===== config.mk =====
export PLATFORM = asap7
export DESIGN_NAME = example_5_3_stim
export DESIGN_NICKNAME = d
export VERILOG_FILES = /design/src/rtl/example_5_3_stim.sv
export SDC_FILE = /design/constraint.sdc
export NUM_CORES = 1
export LEC_CHECK = 0
export BUFFER_PORTS_ARGS = -buffer_cell BUFx4_ASAP7_75t_R
export CORE_MARGIN = 1
export CORE_UTILIZATION = 35
export CORNER = TC
export DETAILED_ROUTE_END_ITERATION = 12
export REMOVE_ABC_BUFFERS = 1
export SETUP_SLACK_MARGIN = 30.0
export SLEW_MARGIN = 40
export SYNTH_ARGS = -nofsm -noshare
export SYNTH_HDL_FRONTEND = slang
export SYNTH_SLANG_ARGS = --single-unit

===== constraint.sdc =====
# times in ps, capacitances in fF
create_clock -name CP -period 230 [get_ports CP]
set_input_delay 23 -clock CP [delete_from_list [all_inputs] [get_ports CP]]
set_output_delay 23 -clock CP [all_outputs]
set_load 2 [all_outputs]

===== src/rtl/example_5_3_stim.sv =====
// Stimulus generator and response recorder for the Example 5.3 sequential machine.
// Latency: symbol k is driven after edge k*(DIV+1); its response is captured at edge k*(DIV+1)+DIV+1.
// Backpressure: none; start is a level request, and each run needs a fresh start level.
module example_5_3_stim #(
    parameter int          N_SYM = 8,
    parameter int          DIV   = 4,
    parameter logic [7:0]  SEED  = 8'hA5
) (
    input  logic               CP,
    input  logic               CR_n,
    input  logic               start,
    input  logic               y,
    input  logic               Z,
    output logic               x1,
    output logic               x2,
    output logic               step,
    output logic               busy,
    output logic               done,
    output logic [2*N_SYM-1:0] history,
    output logic [3:0]         z_count
);

    localparam int HW    = 2 * N_SYM;
    // DIV below 2 would leave no room for SETUP, so it is clamped.
    localparam int DIV_E = (DIV < 2) ? 2 : DIV;

    typedef enum logic [2:0] {IDLE, SETUP, STEP, SAMPLE, DONE} state_t;

    state_t      state;
    logic [7:0]  lfsr;
    logic [7:0]  div_cnt;
    logic [3:0]  sym_cnt;
    logic [3:0]  sym_nxt;

    function automatic logic [7:0] lfsr_next(input logic [7:0] l);
        return {l[6:0], l[7] ^ l[5] ^ l[4] ^ l[3]};
    endfunction

    assign sym_nxt = sym_cnt + 4'd1;

    always_ff @(posedge CP) begin
        if (!CR_n) begin
            state   <= IDLE;
            x1      <= 1'b0;
            x2      <= 1'b0;
            step    <= 1'b0;
            busy    <= 1'b0;
            done    <= 1'b0;
            history <= '0;
            z_count <= 4'd0;
            lfsr    <= SEED;
            div_cnt <= 8'd0;
            sym_cnt <= 4'd0;
        end else begin
            case (state)
                IDLE: begin
                    if (start) begin
                        x1      <= SEED[1];
                        x2      <= SEED[0];
                        lfsr    <= lfsr_next(SEED);
                        history <= '0;
                        z_count <= 4'd0;
                        sym_cnt <= 4'd0;
                        div_cnt <= 8'(DIV_E - 2);
                        busy    <= 1'b1;
                        state   <= SETUP;
                    end
                end
                SETUP: begin
                    if (div_cnt == 8'd0) begin
                        step  <= 1'b1;
                        state <= STEP;
                    end else begin
                        div_cnt <= div_cnt - 8'd1;
                    end
                end
                STEP: begin
                    step  <= 1'b0;
                    state <= SAMPLE;
                end
                SAMPLE: begin
                    history <= (history << 2) | HW'({y, Z});
                    z_count <= z_count + {3'b000, Z};
                    sym_cnt <= sym_nxt;
                    if (sym_nxt == 4'(N_SYM)) begin
                        busy  <= 1'b0;
                        done  <= 1'b1;
                        state <= DONE;
                    end else begin
                        x1      <= lfsr[1];
                        x2      <= lfsr[0];
                        lfsr    <= lfsr_next(lfsr);
                        div_cnt <= 8'(DIV_E - 2);
                        state   <= SETUP;
                    end
                end
                DONE: begin
                    // Leave only once start drops, so a held start never re-triggers.
                    if (!start) begin
                        done  <= 1'b0;
                        state <= IDLE;
                    end
                end
                default: state <= IDLE;
            endcase
        end
    end

endmodule

===== asap7_excerpts/config.mk =====
# From asap7/config.mk (excerpt)
# The design's config.mk overrides what is set with ?=.
export DONT_USE_CELLS          = *x1p*_ASAP7* *xp*_ASAP7*
export DONT_USE_CELLS          += SDF* ICG*
export IO_PLACER_H             ?= M4
export IO_PLACER_V             ?= M5
export PLACE_DENSITY ?= 0.60
export MIN_ROUTING_LAYER       ?= M2
export MIN_CLK_ROUTING_LAYER   ?= M4
export MAX_ROUTING_LAYER       ?= M7

===== asap7_excerpts/tech.lef =====
# From asap7/lef/asap7_tech_1x_201209.lef (excerpt)
LAYER M2
  TYPE ROUTING ;
  DIRECTION HORIZONTAL ;
  WIDTH 0.018 ;
  PITCH 0.045 0.036 ;
END M2
LAYER M3
  TYPE ROUTING ;
  DIRECTION VERTICAL ;
  PITCH 0.036 ;
  WIDTH 0.018 ;
END M3
LAYER M4
  TYPE ROUTING ;
  DIRECTION HORIZONTAL ;
  PITCH 0.048 ;
  WIDTH 0.024 ;
END M4
LAYER M5
  TYPE ROUTING ;
  DIRECTION VERTICAL ;
  PITCH 0.048 ;
  WIDTH 0.024 ;
END M5
LAYER M6
  TYPE ROUTING ;
  DIRECTION HORIZONTAL ;
  PITCH 0.064 ;
  WIDTH 0.032 ;
END M6
LAYER M7
  TYPE ROUTING ;
  DIRECTION VERTICAL ;
  PITCH 0.064 ;
  WIDTH 0.032 ;
  TYPE ROUTING ;
  DIRECTION VERTICAL ;
END M7
# From asap7/lef/asap7sc7p5t_28_R_1x_220121a.lef (excerpt)
SITE asap7sc7p5t
  CLASS CORE ;
  SIZE 0.054 BY 0.270 ;
END asap7sc7p5t

===== asap7_excerpts/setRC.tcl =====
# From asap7/setRC.tcl (excerpt)
# kohm/um and fF/um, for estimates until the routed wires are extracted.
set_layer_rc -layer M2 -resistance 4.62311E-02 -capacitance 1.84542E-01
set_layer_rc -layer M3 -resistance 3.63251E-02 -capacitance 1.53955E-01
set_layer_rc -layer M4 -resistance 2.03083E-02 -capacitance 1.89434E-01
set_layer_rc -layer M5 -resistance 1.93005E-02 -capacitance 1.71593E-01
set_layer_rc -layer M6 -resistance 1.18619E-02 -capacitance 1.76146E-01
set_layer_rc -layer M7 -resistance 1.25311E-02 -capacitance 1.47030E-01
set_wire_rc -signal -resistance 3.23151E-02 -capacitance 1.73323E-01
set_wire_rc -clock -resistance 5.13971E-02 -capacitance 1.44549E-01

===== asap7_excerpts/cells.lib =====
/* Parts of the Liberty data used for synthesis and timing (excerpt, values as in the source). It
   holds, for a selection of cell families, the type with the most total area after synthesis of run
   1. It also covers part of the worst setup path after layout of run 1. Some of that path's arcs
   have their delay table, with only the index points near the path's slews and loads. Where several
   tables fit an arc's edges, the slowest sets its delay; tables that set no delay on this path are
   left out. All files have the units and conditions of the first. Everything else is left out. */
/* asap7/lib/NLDM/asap7sc7p5t_AO_RVT_TT_nldm_211120.lib.gz */
library (asap7sc7p5t_AO_RVT_TT_nldm_211120) {
  delay_model : table_lookup;
  capacitive_load_unit (1,ff);
  leakage_power_unit : "1pW";
  time_unit : "1ps";
  voltage_unit : "1V";
  nom_temperature : 25;
  nom_voltage : 0.7;
  operating_conditions (PVT_0P7V_25C) {
    process : 1;
    temperature : 25;
    voltage : 0.7;
  }
  cell (AO21x1_ASAP7_75t_R) {
    area : 0.08748;
    leakage_power () {
      value : 121.333;
    }
    pin (Y) {
      direction : output;
      function : "(A1 * A2) + (B)";
      max_capacitance : 46.08;
    }
    pin (A1) {
      direction : input;
      capacitance : 0.556025;
    }
    pin (A2) {
      direction : input;
      capacitance : 0.57002;
    }
    pin (B) {
      direction : input;
      capacitance : 0.570737;
    }
  }
}
/* asap7/lib/NLDM/asap7sc7p5t_INVBUF_RVT_TT_nldm_220122.lib.gz */
library (asap7sc7p5t_INVBUF_RVT_TT_nldm_211120) {
  lu_table_template (delay_template_7x7_x1) {
    variable_1 : input_net_transition;
    variable_2 : total_output_net_capacitance;
  }
  cell (BUFx6f_ASAP7_75t_R) {
    area : 0.1458;
    pin (Y) {
      direction : output;
      function : "A";
      max_capacitance : 184.32;
      timing () {
        related_pin : "A";
        timing_sense : positive_unate;
        timing_type : combinational;
        cell_fall (delay_template_7x7_x1) {
          index_1 ("10, 20");
          index_2 ("2.88, 5.76");
          values ( \
            "17.6858, 19.9362", \
            "21.2604, 23.4789" \
          );
        }
      }
    }
    pin (A) {
      direction : input;
      capacitance : 1.20287;
    }
  }
  cell (INVx1_ASAP7_75t_R) {
    area : 0.04374;
    leakage_power () {
      value : 51.1588;
    }
    pin (Y) {
      direction : output;
      function : "!A";
      max_capacitance : 46.08;
    }
    pin (A) {
      direction : input;
      capacitance : 0.619928;
    }
  }
  cell (INVx3_ASAP7_75t_R) {
    area : 0.0729;
    pin (Y) {
      direction : output;
      function : "!A";
      max_capacitance : 92.16;
      timing () {
        related_pin : "A";
        timing_sense : negative_unate;
        timing_type : combinational;
        cell_fall (delay_template_7x7_x1) {
          index_1 ("10, 20, 40");
          index_2 ("1.44, 2.88, 5.76");
          values ( \
            "6.43062, 8.34563, 11.4836", \
            "8.38607, 10.9878, 14.9703", \
            "10.9016, 14.5221, 19.9901" \
          );
        }
      }
    }
    pin (A) {
      direction : input;
      capacitance : 1.76686;
    }
  }
}
/* asap7/lib/NLDM/asap7sc7p5t_OA_RVT_TT_nldm_211120.lib.gz */
library (asap7sc7p5t_OA_RVT_TT_nldm_211120) {
  lu_table_template (delay_template_7x7_x1) {
    variable_1 : input_net_transition;
    variable_2 : total_output_net_capacitance;
  }
  cell (OAI21x1_ASAP7_75t_R) {
    area : 0.11664;
    pin (Y) {
      direction : output;
      function : "(!A1 * !A2) + (!B)";
      max_capacitance : 46.08;
      timing () {
        related_pin : "B";
        timing_sense : negative_unate;
        timing_type : combinational;
        when : "(!A1 * A2)";
        cell_fall (delay_template_7x7_x1) {
          index_1 ("5, 10, 20");
          index_2 ("0.72, 1.44");
          values ( \
            "8.22744, 10.3949", \
            "9.81541, 11.8825", \
            "12.418, 15.0063" \
          );
        }
      }
    }
    pin (A1) {
      direction : input;
      capacitance : 1.1124;
    }
    pin (A2) {
      direction : input;
      capacitance : 0.952497;
    }
    pin (B) {
      direction : input;
      capacitance : 1.25069;
    }
  }
  cell (OAI22x1_ASAP7_75t_R) {
    area : 0.1458;
    leakage_power () {
      value : 175.944;
    }
    pin (Y) {
      direction : output;
      function : "(!A1 * !A2) + (!B1 * !B2)";
      max_capacitance : 46.08;
    }
    pin (A1) {
      direction : input;
      capacitance : 1.07027;
    }
    pin (A2) {
      direction : input;
      capacitance : 1.2082;
    }
    pin (B1) {
      direction : input;
      capacitance : 0.978748;
    }
    pin (B2) {
      direction : input;
      capacitance : 1.12179;
    }
  }
}
/* asap7/lib/NLDM/asap7sc7p5t_SEQ_RVT_TT_nldm_220123.lib */
library (asap7sc7p5t_SEQ_RVT_TT_nldm_220123) {
  lu_table_template (delay_template_7x7) {
    variable_1 : input_net_transition;
    variable_2 : total_output_net_capacitance;
  }
  cell (DFFHQNx1_ASAP7_75t_R) {
    area : 0.2916;
    leakage_power () {
      value : 229.737;
    }
    pin (QN) {
      direction : output;
      function : "IQN";
      max_capacitance : 46.08;
      timing () {
        related_pin : "CLK";
        timing_sense : non_unate;
        timing_type : rising_edge;
        cell_rise (delay_template_7x7) {
          index_1 ("20, 40, 80");
          index_2 ("1.44, 2.88");
          values ( \
            "56.7494, 64.6866", \
            "62.1524, 70.0953", \
            "69.5804, 77.5282" \
          );
        }
      }
    }
    pin (CLK) {
      direction : input;
      capacitance : 0.474736;
    }
    pin (D) {
      direction : input;
      capacitance : 0.558822;
    }
    ff (IQN,IQNN) {
      clocked_on : "CLK";
      next_state : "!D";
    }
  }
}
/* asap7/lib/NLDM/asap7sc7p5t_SIMPLE_RVT_TT_nldm_211120.lib.gz */
library (asap7sc7p5t_SIMPLE_RVT_TT_nldm_211120) {
  lu_table_template (delay_template_7x7_x1) {
    variable_1 : input_net_transition;
    variable_2 : total_output_net_capacitance;
  }
  cell (AND2x2_ASAP7_75t_R) {
    area : 0.08748;
    leakage_power () {
      value : 149.786;
    }
    pin (Y) {
      direction : output;
      function : "(A * B)";
      max_capacitance : 92.16;
    }
    pin (A) {
      direction : input;
      capacitance : 0.483326;
    }
    pin (B) {
      direction : input;
      capacitance : 0.526322;
    }
  }
  cell (NAND2x2_ASAP7_75t_R) {
    area : 0.1458;
    pin (Y) {
      direction : output;
      function : "(!A) + (!B)";
      max_capacitance : 92.16;
      timing () {
        related_pin : "A";
        timing_sense : negative_unate;
        timing_type : combinational;
        cell_rise (delay_template_7x7_x1) {
          index_1 ("10, 20, 40, 80");
          index_2 ("2.88, 5.76, 11.52");
          values ( \
            "14.9962, 20.89, 32.3737", \
            "18.69, 24.5359, 36.0475", \
            "25.2834, 32.0861, 43.7188", \
            "34.6813, 43.8463, 58.3173" \
          );
        }
      }
    }
    pin (A) {
      direction : input;
      capacitance : 1.92205;
    }
    pin (B) {
      direction : input;
      capacitance : 2.03952;
    }
  }
  cell (OR4x1_ASAP7_75t_R) {
    area : 0.10206;
    pin (Y) {
      direction : output;
      function : "(A) + (B) + (C) + (D)";
      max_capacitance : 46.08;
      timing () {
        related_pin : "A";
        timing_sense : positive_unate;
        timing_type : combinational;
        cell_fall (delay_template_7x7_x1) {
          index_1 ("5, 10, 20");
          index_2 ("2.88, 5.76, 11.52");
          values ( \
            "42.4204, 53.4668, 73.1916", \
            "43.2247, 54.2586, 73.9771", \
            "45.5377, 56.5837, 76.3293" \
          );
        }
      }
    }
    pin (A) {
      direction : input;
      capacitance : 0.596175;
    }
    pin (B) {
      direction : input;
      capacitance : 0.551855;
    }
    pin (C) {
      direction : input;
      capacitance : 0.547777;
    }
    pin (D) {
      direction : input;
      capacitance : 0.567232;
    }
  }
}

# --- Use of the excerpt's cells after synthesis of run 1 ---
synth_cells_by_type:
  columns: ["cell", "n", "area_um2"]
  rows:
  - ["DFFHQNx1", 47, 13.705]
  - ["AND2x2", 29, 2.537]
  - ["OAI22x1", 17, 2.479]
  - ["INVx1", 46, 2.012]
  - ["AO21x1", 12, 1.050]
  - ["BUFx6f", 7, 1.021]
  - ["OAI21x1", 4, 0.467]
  - ["OR4x1", 2, 0.204]
  - ["NAND2x2", 1, 0.146]
  - ["INVx3", 1, 0.073]
  - ["types not in the excerpt (23)", 87, 9.098]
  - ["all cells", 253, 32.790]

# --- Slew, load and delay along the final worst setup path of run 1 ---
# Extracted parasitics: loads include the wires, and delays are computed at the effective capacitance, not at the whole load.
layout_path_start:
  path_type: "reg2reg"
  launch_clock_arrival_ps: 54.8
layout_arcs:
  columns: ["cell", "arc", "edges", "input_wire_delay_ps", "input_slew_ps", "fanout", "output_load_fF", "cell_delay_ps", "t_out_ps"]
  rows:
  - ["DFFHQNx1", "CLK->QN", "rise->rise", 0.0, 41.2, 2, 2.49, 68.1, 122.9]
  - ["INVx3", "A->Y", "rise->fall", 0.2, 34.2, 2, 2.08, 11.6, 134.6]
  - ["BUFx6f", "A->Y", "fall->fall", 0.2, 12.8, 4, 2.95, 18.7, 153.5]
  - ["OR4x1", "A->Y", "fall->fall", 0.3, 8.1, 3, 3.82, 46.3, 200.0]
  - ["NAND2x2", "A->Y", "fall->rise", 0.6, 36.6, 4, 5.55, 30.2, 230.8]
  - ["BUFx6f", "A->Y", "rise->rise", 0.4, 35.8, 4, 4.51, 25.0, 256.1]
  - ["OAI21x1", "B->Y", "rise->fall", 0.2, 11.9, 1, 0.61, 10.0, 266.2]
  - ["OA211x2", "A1->Y", "fall->fall", 0.1, 10.3, 1, 0.66, 30.8, 297.1]
layout_capture:
  t_arrival_ps: 297.2
  required_time_ps: 286.6
  slack_ps: -10.6

==> results_dict.tcl, run 1 <==
set metrics [dict create \
    status "complete, but fails checks" \
    violations "negative setup slack" \
    numCtsBuffers 5 \
    track_usage_pct 5.18 \
    cp_num_buf_inv 3 \
    m3_length_um 266 \
    wirelength_m2_um 241 \
    reg2reg_slack_ps -11 \
    critPathLaunchType "register" \
    timing.rr.end "z_count[0]" \
    fp-row-count 35 \
    via_count 2290 \
    htree_levels 2 \
    fp.coreArea_um2 90.8 \
    synth_cell_types 33 \
    max_slew_margin_pct 77.0 \
    wl_per_cell_um 1.42 \
    preCtsSetupSlack_ps -4.61 \
    worst-endpoint-arrival_ps 297 \
    via_per_inst 5.78 \
    clock-root-buffer "BUFx2" \
    synth_seq_cells 47 \
    critical_path_required_ps 287 \
    crit_family "simple AND/OR/NAND/NOR gates" \
    ys_seq_area_share_pct 41.8 \
    grt_overflow 0 \
    crit_path_start "state[2]" \
    routed_wl_um 562 \
    irDropWorstVdd_uv 3790 \
    die_y_um 11.7 \
    p_per_area_nw_per_um2 15700 \
    syn_to_final_growth_pct 28.9 \
    cpMostUsedCell "BUFx6f" \
    drv_cap 0 \
    power_w 0.000664 \
    synthArstFlopShare_pct 0 \
    p_leak_nw 46.3 \
    ios 30 \
    intPower_w 0.000460 \
    clkTransAtPathRegs_ps 41 \
    place.gp.congestion 0.520 \
    grt_max_degree 32 \
    worst_pin_slew_ps 73.6 \
    post-route-util_pct 46.5 \
    hpwl_um 407 \
    slowest_delay_ps 68 \
    maxSlewViolCount 0 \
    rsz0062_at_grt "true" \
    worstPathCellList "INVx3 -> BUFx6f -> OR4x1 -> NAND2x2 -> BUFx6f -> OAI21x1 -> OA211x2" \
    layout_min_cycle_time_ps 241 \
    rr_worst_depth 7 \
    first_global_vias 2152 \
    syn-instance-count 253 \
    period_share_pct 105 \
    die-area_um2 136 \
    m4_wirelength_um 38 \
    endpoint "z_count[0]" \
    sequentialPowerShare_pct 43.1 \
    cp.depth 7 \
    ant_nets 0 \
    die_w_um 11.7 \
    n_antenna_cell 0 \
    nets 330 \
    setup.worst_path.end_class "register" \
    cts_sinks 47 \
    cp_max_fo 4 \
    pwr-share-clk_pct 18.5 \
    fmax_mhz 4160 \
    r2r_start "state[2]" \
    hp-class "primary input to register" \
    drive_gt1_share_pct 46.9 \
    worstSkewPairLatency_ps 55 \
    cts_tree "done" \
    switching_share_pct 30.6 \
    avgSynthCellArea_um2 0.130 \
    critical_path_class "register to register" \
    fin_hold_ws_ps 8.15 \
    slowest_stage "DFFHQNx1" \
    drc 0 \
    setup-violations-final 29 \
    finalWorstSetupSlack_ps -10.6 \
    p_switching_w 0.000203 \
    syn_area_um2 32.8 \
    dr.pass1.iters 2 \
    drt_iter0_markers 81 \
    comb_power_share_pct 38.4 \
    clock_path_buffers 2 \
    yosys_most_used_dff "DFFHQNx1" \
    finalClockSkew_ps 5.68 \
    port_buffers 29 \
    yosys_warnings 1 \
    hold_viol_final 0 \
    start_util_pct 36.1 \
    grt_pass1_wl_um 946 \
]
through the flow:
stage | TNS (ps) | cells | instance area, um2
floorplan | -4662 | 241 | 31.4
global placement | -17.4 | 371 | 39.4
detailed placement | -26.3 | 371 | 39.4
CTS | -104 | 387 | 41.3
global route | -258 | 396 | 42.3
finish | -183 | 396 | 42.3
power by group through the flow:
stage | logic (W) | clock network (W) | registers, W
2_1_floorplan | 0.000162 | 0 | 0.000302
3_3_place_gp | 0.000238 | 0 | 0.000297
3_5_place_dp | 0.000238 | 0 | 0.000298
4_1_cts | 0.000250 | 0.000126 | 0.000286
5_1_grt | 0.000269 | 0.000132 | 0.000288
6_report | 0.000255 | 0.000123 | 0.000286
area by class of cell:
class | instances | area, um2
clock buffer | 8 | 0.714
fill | 484 | 48.6
inverter | 48 | 2.17
multi-input combinational | 146 | 15.8
sequential | 47 | 13.7
tap | 70 | 2.04
timing repair buffer | 77 | 7.84
tightest hold or removal path: stages:
cell and delay (ps):
BUFx4 22, OAI21x1 9, OA211x2 30
Yosys cell counts (2+ instances only):
master / n / area share [%]
OA21x2: 16 / 5.0
INVx1: 46 / 6.1
AND4x1: 4 / 1.2
OR2x2: 2 / 0.53
AO21x1: 12 / 3.2
OR4x1: 2 / 0.62
OAI22x1: 17 / 7.6
NAND2x1: 4 / 1.1
AND2x2: 29 / 7.7
AOI21x1: 2 / 0.71
BUFx6f: 7 / 3.1
OA211x2: 6 / 2.1
NOR2x1: 6 / 1.6
DFFHQNx1: 47 / 42
XNOR2x2: 3 / 1.5
OAI21x1: 4 / 1.4
OR3x1: 9 / 2.4
AND3x1: 17 / 4.5
AOI211x1: 3 / 1.6
BUFx2: 4 / 0.89
sequential cells by signal, summed over array words and instances (netlist names):
| name | count |
|---|---|
| x1 | 1 |
| history | 16 |
| done | 1 |
| state | 3 |
| step | 1 |
| lfsr | 8 |
| sym_cnt | 4 |
| busy | 1 |
| z_count | 4 |
| div_cnt | 8 |
logic make-up (layout without fill, tap and decap cells):
kind of cell / Yosys count / after routing / share of synthesized area, %
flops: 47 / 47 / 41.8
buf+inv: 60 / 133 / 10.9
xor+xnor: 4 / 4 / 1.96
simple gates: 79 / 79 / 22.6
compound gates: 63 / 63 / 22.7
layer usage:
metal,global-route usage (%),vias up,part of all wire [%]
M1,-,985,-
M2,11.9,1201,43
M3,10.1,85,47
M4,1.80,19,6.8
M5,1.35,0,2.8
M6,0,0,0
M7,0,-,0
how the worst min path moves through the flow:
stage / startpoint / endpoint / slack [ps] / depth (start not counted)
6_report: Z / z_count[0] / 8 / 3
2_1_floorplan: CR_n / lfsr[5] / 17 / 1
3_3_place_gp: lfsr[5] / lfsr[6] / 66 / 1
5_1_grt: Z / z_count[0] / 4 / 3
4_1_cts: y / history[1] / 1 / 4
3_5_place_dp: lfsr[5] / lfsr[6] / 67 / 1
placed cells by master (no fill, tap or decap), types with 3 or more instances in the layout:
cell	instances
DFFHQNx1	47
INVx1	44
BUFx3	35
BUFx4	29
AND2x2	27
OAI22x1	17
AND3x1	16
OA21x2	16
AO21x1	12
BUFx6f	12
OR3x1	8
BUFx2	8
OA211x2	6
NOR2x1	5
NAND2x1	4
AND4x1	4
OAI21x1	4
INVx2	3
AOI211x1	3
XNOR2x2	3
what timing repair did:
item / 4_1_cts / 5_1_grt
setup endpoints to repair: 47 / 54
hold endpoints to repair: 0 / 1
gates resized for setup: 14 / 6
hold buffers: 0 / 1
setup buffers: 7 / 7
pin swaps: 19 / 15
gates cloned: 1 / 1
Power figures use the tool's default switching activity.
==> run 2, diff against run 1 <==
Settings changed: ABC_AREA from default to 1.
==> results_dict.tcl, run 2 <==
set metrics [dict create \
    status "complete, but fails checks" \
    violations "negative setup slack" \
    hold_viol_final 0 \
    grt_pass1_wl_um 996 \
    nets 367 \
    fin_hold_ws_ps 9.26 \
    die_y_um 12.0 \
    syn_area_um2 34.7 \
    start_util_pct 36.1 \
    yosys_most_used_dff "DFFHQNx1" \
    rsz0062_at_grt "true" \
    via_count 2419 \
    largest_register "history" \
    ant_nets 0 \
    drive_gt1_share_pct 44.6 \
    clock_path_buffers 2 \
    largest_register_ffs 16 \
    switching_share_pct 36.6 \
    grt_overflow 0 \
    comb_power_share_pct 50.5 \
    synth_cell_types 27 \
    crit_family "flip-flops" \
    hp-start "Z" \
    via_per_inst 5.56 \
    setup.worst_path.end_class "register" \
    synth_seq_cells 47 \
    n_antenna_cell 0 \
    dr.pass1.iters 3 \
    top_regs "history (16), div_cnt (8), lfsr (8)" \
    post-place-cells 410 \
    sequentialPowerShare_pct 32.6 \
    worstSkewPairLatency_ps 57 \
    layout_min_cycle_time_ps 236 \
    critical_path_class "register to register" \
    routed_wl_um 612 \
    place.gp.congestion 0.551 \
    synthArstFlopShare_pct 0 \
    post-route-util_pct 48.0 \
    final_cell_mix "DFFHQNx1, INVx1, BUFx3, AND2x2, BUFx4" \
    power_w 0.000991 \
    stdcell_count 435 \
    fmax_mhz 4230 \
    yosysMostFrequentCell "DFFHQNx1" \
    port_buffers 29 \
    grt_max_degree 32 \
    p_switching_w 0.000363 \
    finalWorstSetupSlack_ps -6.17 \
    fp.coreArea_um2 96.1 \
    worstPathCellList "BUFx6f -> NAND3x2 -> NOR2x2 -> NOR2x2 -> BUFx6f -> AO21x1 -> AND2x2" \
    reg2reg_slack_ps -6 \
    critPathLaunchType "register" \
    syn-instance-count 284 \
    irDropWorstVdd_uv 9800 \
    fp-row-count 36 \
    track_usage_pct 5.40 \
    pwr-share-clk_pct 16.9 \
    critical_path_required_ps 277 \
    die-area_um2 143 \
    cts_tree "done" \
    period_share_pct 103 \
    avgSynthCellArea_um2 0.122 \
    synth.top_cells.by_count "DFFHQNx1, INVx1, AND2x2" \
    ys_top_cells_by_area "DFFHQNx1, AND2x2, AO21x1, OAI21x1, INVx1" \
    p_per_area_nw_per_um2 21500 \
    maxSlewViolCount 0 \
    cts_sinks 47 \
    yosysTopAreaCellShare_pct 39.5 \
    max_slew_margin_pct 69.2 \
    final_common_cell "DFFHQNx1" \
    worst_pin_slew_ps 98.4 \
    hp-class "primary input to register" \
    intPower_w 0.000629 \
    cp_num_buf_inv 2 \
    hold_depth 3 \
    ys_seq_area_share_pct 39.5 \
    r2r_start "state[2]" \
    hpwl_um 441 \
    slowest_delay_ps 77 \
    finalClockSkew_ps 5.60 \
    drv_cap 0 \
    ios 30 \
    first_global_vias 2346 \
    setup-violations-final 25 \
    syn_to_final_growth_pct 32.7 \
    cp_max_fo 10 \
    yosys_warnings 1 \
    preCtsSetupSlack_ps -7.46 \
    drt_iter0_markers 38 \
    timing.rr.end "history[10]" \
    worst-endpoint-arrival_ps 283 \
    wl_per_cell_um 1.41 \
    numCtsBuffers 5 \
    synth_area_leader_cell "DFFHQNx1" \
    clkTransAtPathRegs_ps 44 \
    drc 0 \
    die_w_um 12.0 \
    min_to "z_count[0]" \
    slowest_stage "DFFHQNx2" \
    clock-root-buffer "BUFx2" \
    htree_levels 2 \
    p_leak_nw 49.5 \
    rr_worst_depth 7 \
]
run 2: changes by cell type after synthesis, sizes merged, moves of 9 or more:
cell   before  now
AND2       29   41
AOI21       2   13
NAND2       5   21
NOR2        6   21
OAI22      17    0
AO21       13   24
OAI21       4   18
AND3       17    8
run 2: worst max path at each step:
| stage | from | to | slack, ps | cells past startpoint |
|---|---|---|---|---|
| 2_1_floorplan | state[0] | history[0] | -54 | 6 |
| 3_3_place_gp | state[0] | history[14] | -5 | 7 |
| 3_5_place_dp | state[0] | history[14] | -7 | 7 |
| 4_1_cts | state[0] | div_cnt[4] | -9 | 8 |
| 5_1_grt | state[0] | div_cnt[2] | -15 | 8 |
| 6_report | state[2] | history[10] | -6 | 7 |
run 2: area by class of cell:
class / instances / area (um2)
sequential: 47 / 13.7
clock buffer: 8 / 1.08
inverter: 50 / 2.33
multi-input combinational: 179 / 18.7
tap: 72 / 2.10
fill: 523 / 50.0
timing repair buffer: 79 / 8.09
run 2: per-layer routing:
| metal | vias to the layer above | track usage [%] | part of all wire [%] | wire [um] |
|---|---|---|---|---|
| M1 | 1044 | - | - | - |
| M2 | 1297 | 12.1 | 43 | 266 |
| M3 | 53 | 11.0 | 49 | 300 |
| M4 | 25 | 1.67 | 3.6 | 22 |
| M5 | 0 | 1.46 | 3.8 | 23 |
| M6 | 0 | 0 | 0 | 0 |
| M7 | - | 0 | 0 | 0 |
run 2: logic make-up (layout without fill, tap and decap cells):
logic type | count (synthesis) | count (layout) | synth area share (%)
simple gates | 103 | 103 | 27.9
compound gates | 71 | 71 | 22.0
buf+inv | 58 | 137 | 8.27
flops | 47 | 47 | 39.5
xor+xnor | 5 | 5 | 2.31
run 2: power by group through the flow:
| stage | registers, W | logic, W | clock network [W] |
|---|---|---|---|
| global route | 0.000326 | 0.000526 | 0.000178 |
| floorplan | 0.000344 | 0.000311 | 0 |
| global placement | 0.000336 | 0.000453 | 0 |
| CTS | 0.000324 | 0.000465 | 0.000171 |
| finish | 0.000323 | 0.000501 | 0.000167 |
| detailed placement | 0.000336 | 0.000455 | 0 |
run 2: what timing repair did:
action                     in CTS  in global routing
gates resized for setup         8                 18
pin swaps                      18                 10
setup buffers                   6                  9
cloned                          0                  2
hold buffers                    0                  0
setup endpoints to repair      48                 48
run 2: tightest hold or removal path, delay by kind of cell:
family,cells,cell delay (ps)
compound gates,1,23
buf+inv,1,23
simple gates,1,19
run 2: stage by stage:
| step | area [um2] | TNS (ps) |
|---|---|---|
| after floorplan | 34.1 | -1709 |
| after global placement | 42.3 | -94.2 |
| after detailed placement | 42.3 | -153 |
| after CTS | 44.1 | -160 |
| after global routing | 46.1 | -362 |
| final | 46.1 | -80.5 |
==> run 3, diff against run 2 <==
Settings changed: GPL_TIMING_DRIVEN from default to 0.
==> results_dict.tcl, run 3 (same netlist as run 2, synthesis figures left out) <==
set metrics [dict create \
    irDropWorstVdd_uv 9690 \
    numCtsBuffers 5 \
    nets 357 \
    violations "negative setup slack" \
    die-area_um2 143 \
    rsz0062_at_grt "true" \
    worst-endpoint-arrival_ps 288 \
    finalWorstSetupSlack_ps -14.1 \
    largest_register_ffs 16 \
    ant_nets 0 \
    fin_hold_ws_ps 7.41 \
    clock-root-buffer "BUFx2" \
    hp-start "start" \
    worst_pin_slew_ps 172 \
    wirelength_m2_um 267 \
    m3_length_um 296 \
    maxSlewViolCount 0 \
    drt_iter0_markers 45 \
    timing.rr.end "lfsr[0]" \
    drc 0 \
    drive_gt1_share_pct 44.5 \
    critPathLaunchType "register" \
    status "complete, but fails checks" \
    n_antenna_cell 0 \
    syn_to_final_growth_pct 30.0 \
    cp_max_fo 6 \
    cts_tree "done" \
    fill_cells 494 \
    first_global_vias 2342 \
    tns_ps -247 \
    reg2reg_slack_ps -14 \
    top_regs "history (16), div_cnt (8), lfsr (8)" \
    wl_per_cell_um 1.44 \
    die_w_um 12.0 \
    fp-row-count 36 \
    worstSkewPairLatency_ps 58 \
    power_w 0.000977 \
    fp.coreArea_um2 96.1 \
    grt_max_degree 33 \
    die_y_um 12.0 \
    multi_input_area_um2 19.4 \
    top_layer "M5" \
    via_per_inst 5.65 \
    layout_min_cycle_time_ps 244 \
    seq_area_um2 13.7 \
    place.gp.congestion 0.534 \
    routed_wl_um 612 \
    p_leak_nw 46.9 \
    final_cell_mix "DFFHQNx1, INVx1, AND2x2, BUFx4, BUFx3" \
    hp-class "primary input to register" \
    grt_pass1_wl_mm 1.03 \
    ios 30 \
    clock_path_buffers 2 \
    drv_cap 0 \
    dr.pass1.iters 2 \
    setup-violations-final 34 \
    max_slew_margin_pct 46.2 \
    min_to "state[0]" \
    finalClockSkew_ps 6.38 \
    m4_wirelength_um 23 \
    start_util_pct 36.1 \
    grt_overflow 0 \
    final_common_cell "DFFHQNx1" \
    via_count 2400 \
    largest_register "history" \
    p_per_area_nw_per_um2 21700 \
    period_share_pct 106 \
    setup.worst_path.end_class "register" \
    critical_path_class "register to register" \
    htree_levels 2 \
    hpwl_um 384 \
    hold_depth 4 \
    r2r_start "state[1]" \
    post-route-util_pct 47.0 \
    cts_sinks 47 \
    clkTransAtPathRegs_ps 45 \
    track_usage_pct 5.62 \
    critical_path_required_ps 274 \
    rr_worst_depth 5 \
    fmax_mhz 4100 \
    port_buffers 29 \
    hold_viol_final 0 \
    preCtsSetupSlack_ps -97.7 \
]
## run 3: changes by cell type in the layout (fill, tap and decap cells not counted), sizes merged
| cell | previous run | this run |
|---|---|---|
| BUF | 87 | 74 |
| NOR2 | 21 | 24 |
## run 3: through the flow
stage          cell area (um2)  std cells
6_report                  45.1        425
5_1_grt                   45.1        425
4_1_cts                   44.8        423
3_5_place_dp              39.2        377
3_3_place_gp              39.2        377
2_1_floorplan             34.1        276
## run 3: what timing repair did
action | 4_1_cts | 5_1_grt
setup endpoints to repair | 48 | 48
gates cloned | 3 | 0
hold buffers | 0 | 0
setup buffers | 35 | 2
gates resized for setup | 21 | 4
pin swaps | 21 | 4
## run 3: how the worst max path moves through the flow
stage | start | to | cells after the start
after floorplan | state[0] | history[0] | 6
final | state[1] | lfsr[0] | 5
after global routing | state[2] | lfsr[5] | 6
after detailed placement | state[0] | history[4] | 6
after global placement | state[0] | history[12] | 6
after CTS | state[2] | lfsr[2] | 6
## run 3: routing by layer
metal / vias up / GRT usage [%]
M1: 1027 / -
M3: 59 / 11.1
M6: 0 / 0
M7: - / 0
M5: 0 / 1.73
M2: 1286 / 13.0
M4: 28 / 1.67
## run 3: layout make-up
type                            count  area share, %
Multi-Input combinational cell    182           42.9
Timing Repair Buffer               66           14.7
Clock buffer                        8           2.16
Sequential cell                    47           30.4
Inverter                           50           5.17
Tap cell                           72           4.65
## run 3: where the power goes
| group | switching, W | total (W) | internal (W) |
|---|---|---|---|
| clock | 0.0000789 | 0.000156 | 0.0000767 |
| sequential | 0.0000270 | 0.000327 | 0.000300 |
| combinational | 0.000268 | 0.000495 | 0.000227 |
| total | 0.000374 | 0.000977 | 0.000603 |
## run 3: worst max-delay path, stage by stage (launching register included)
cell      delay [ps]
DFFHQNx2          87
NAND3x2           34
NOR2x2            33
BUFx3             30
OR3x1             31
NAND2x1           12
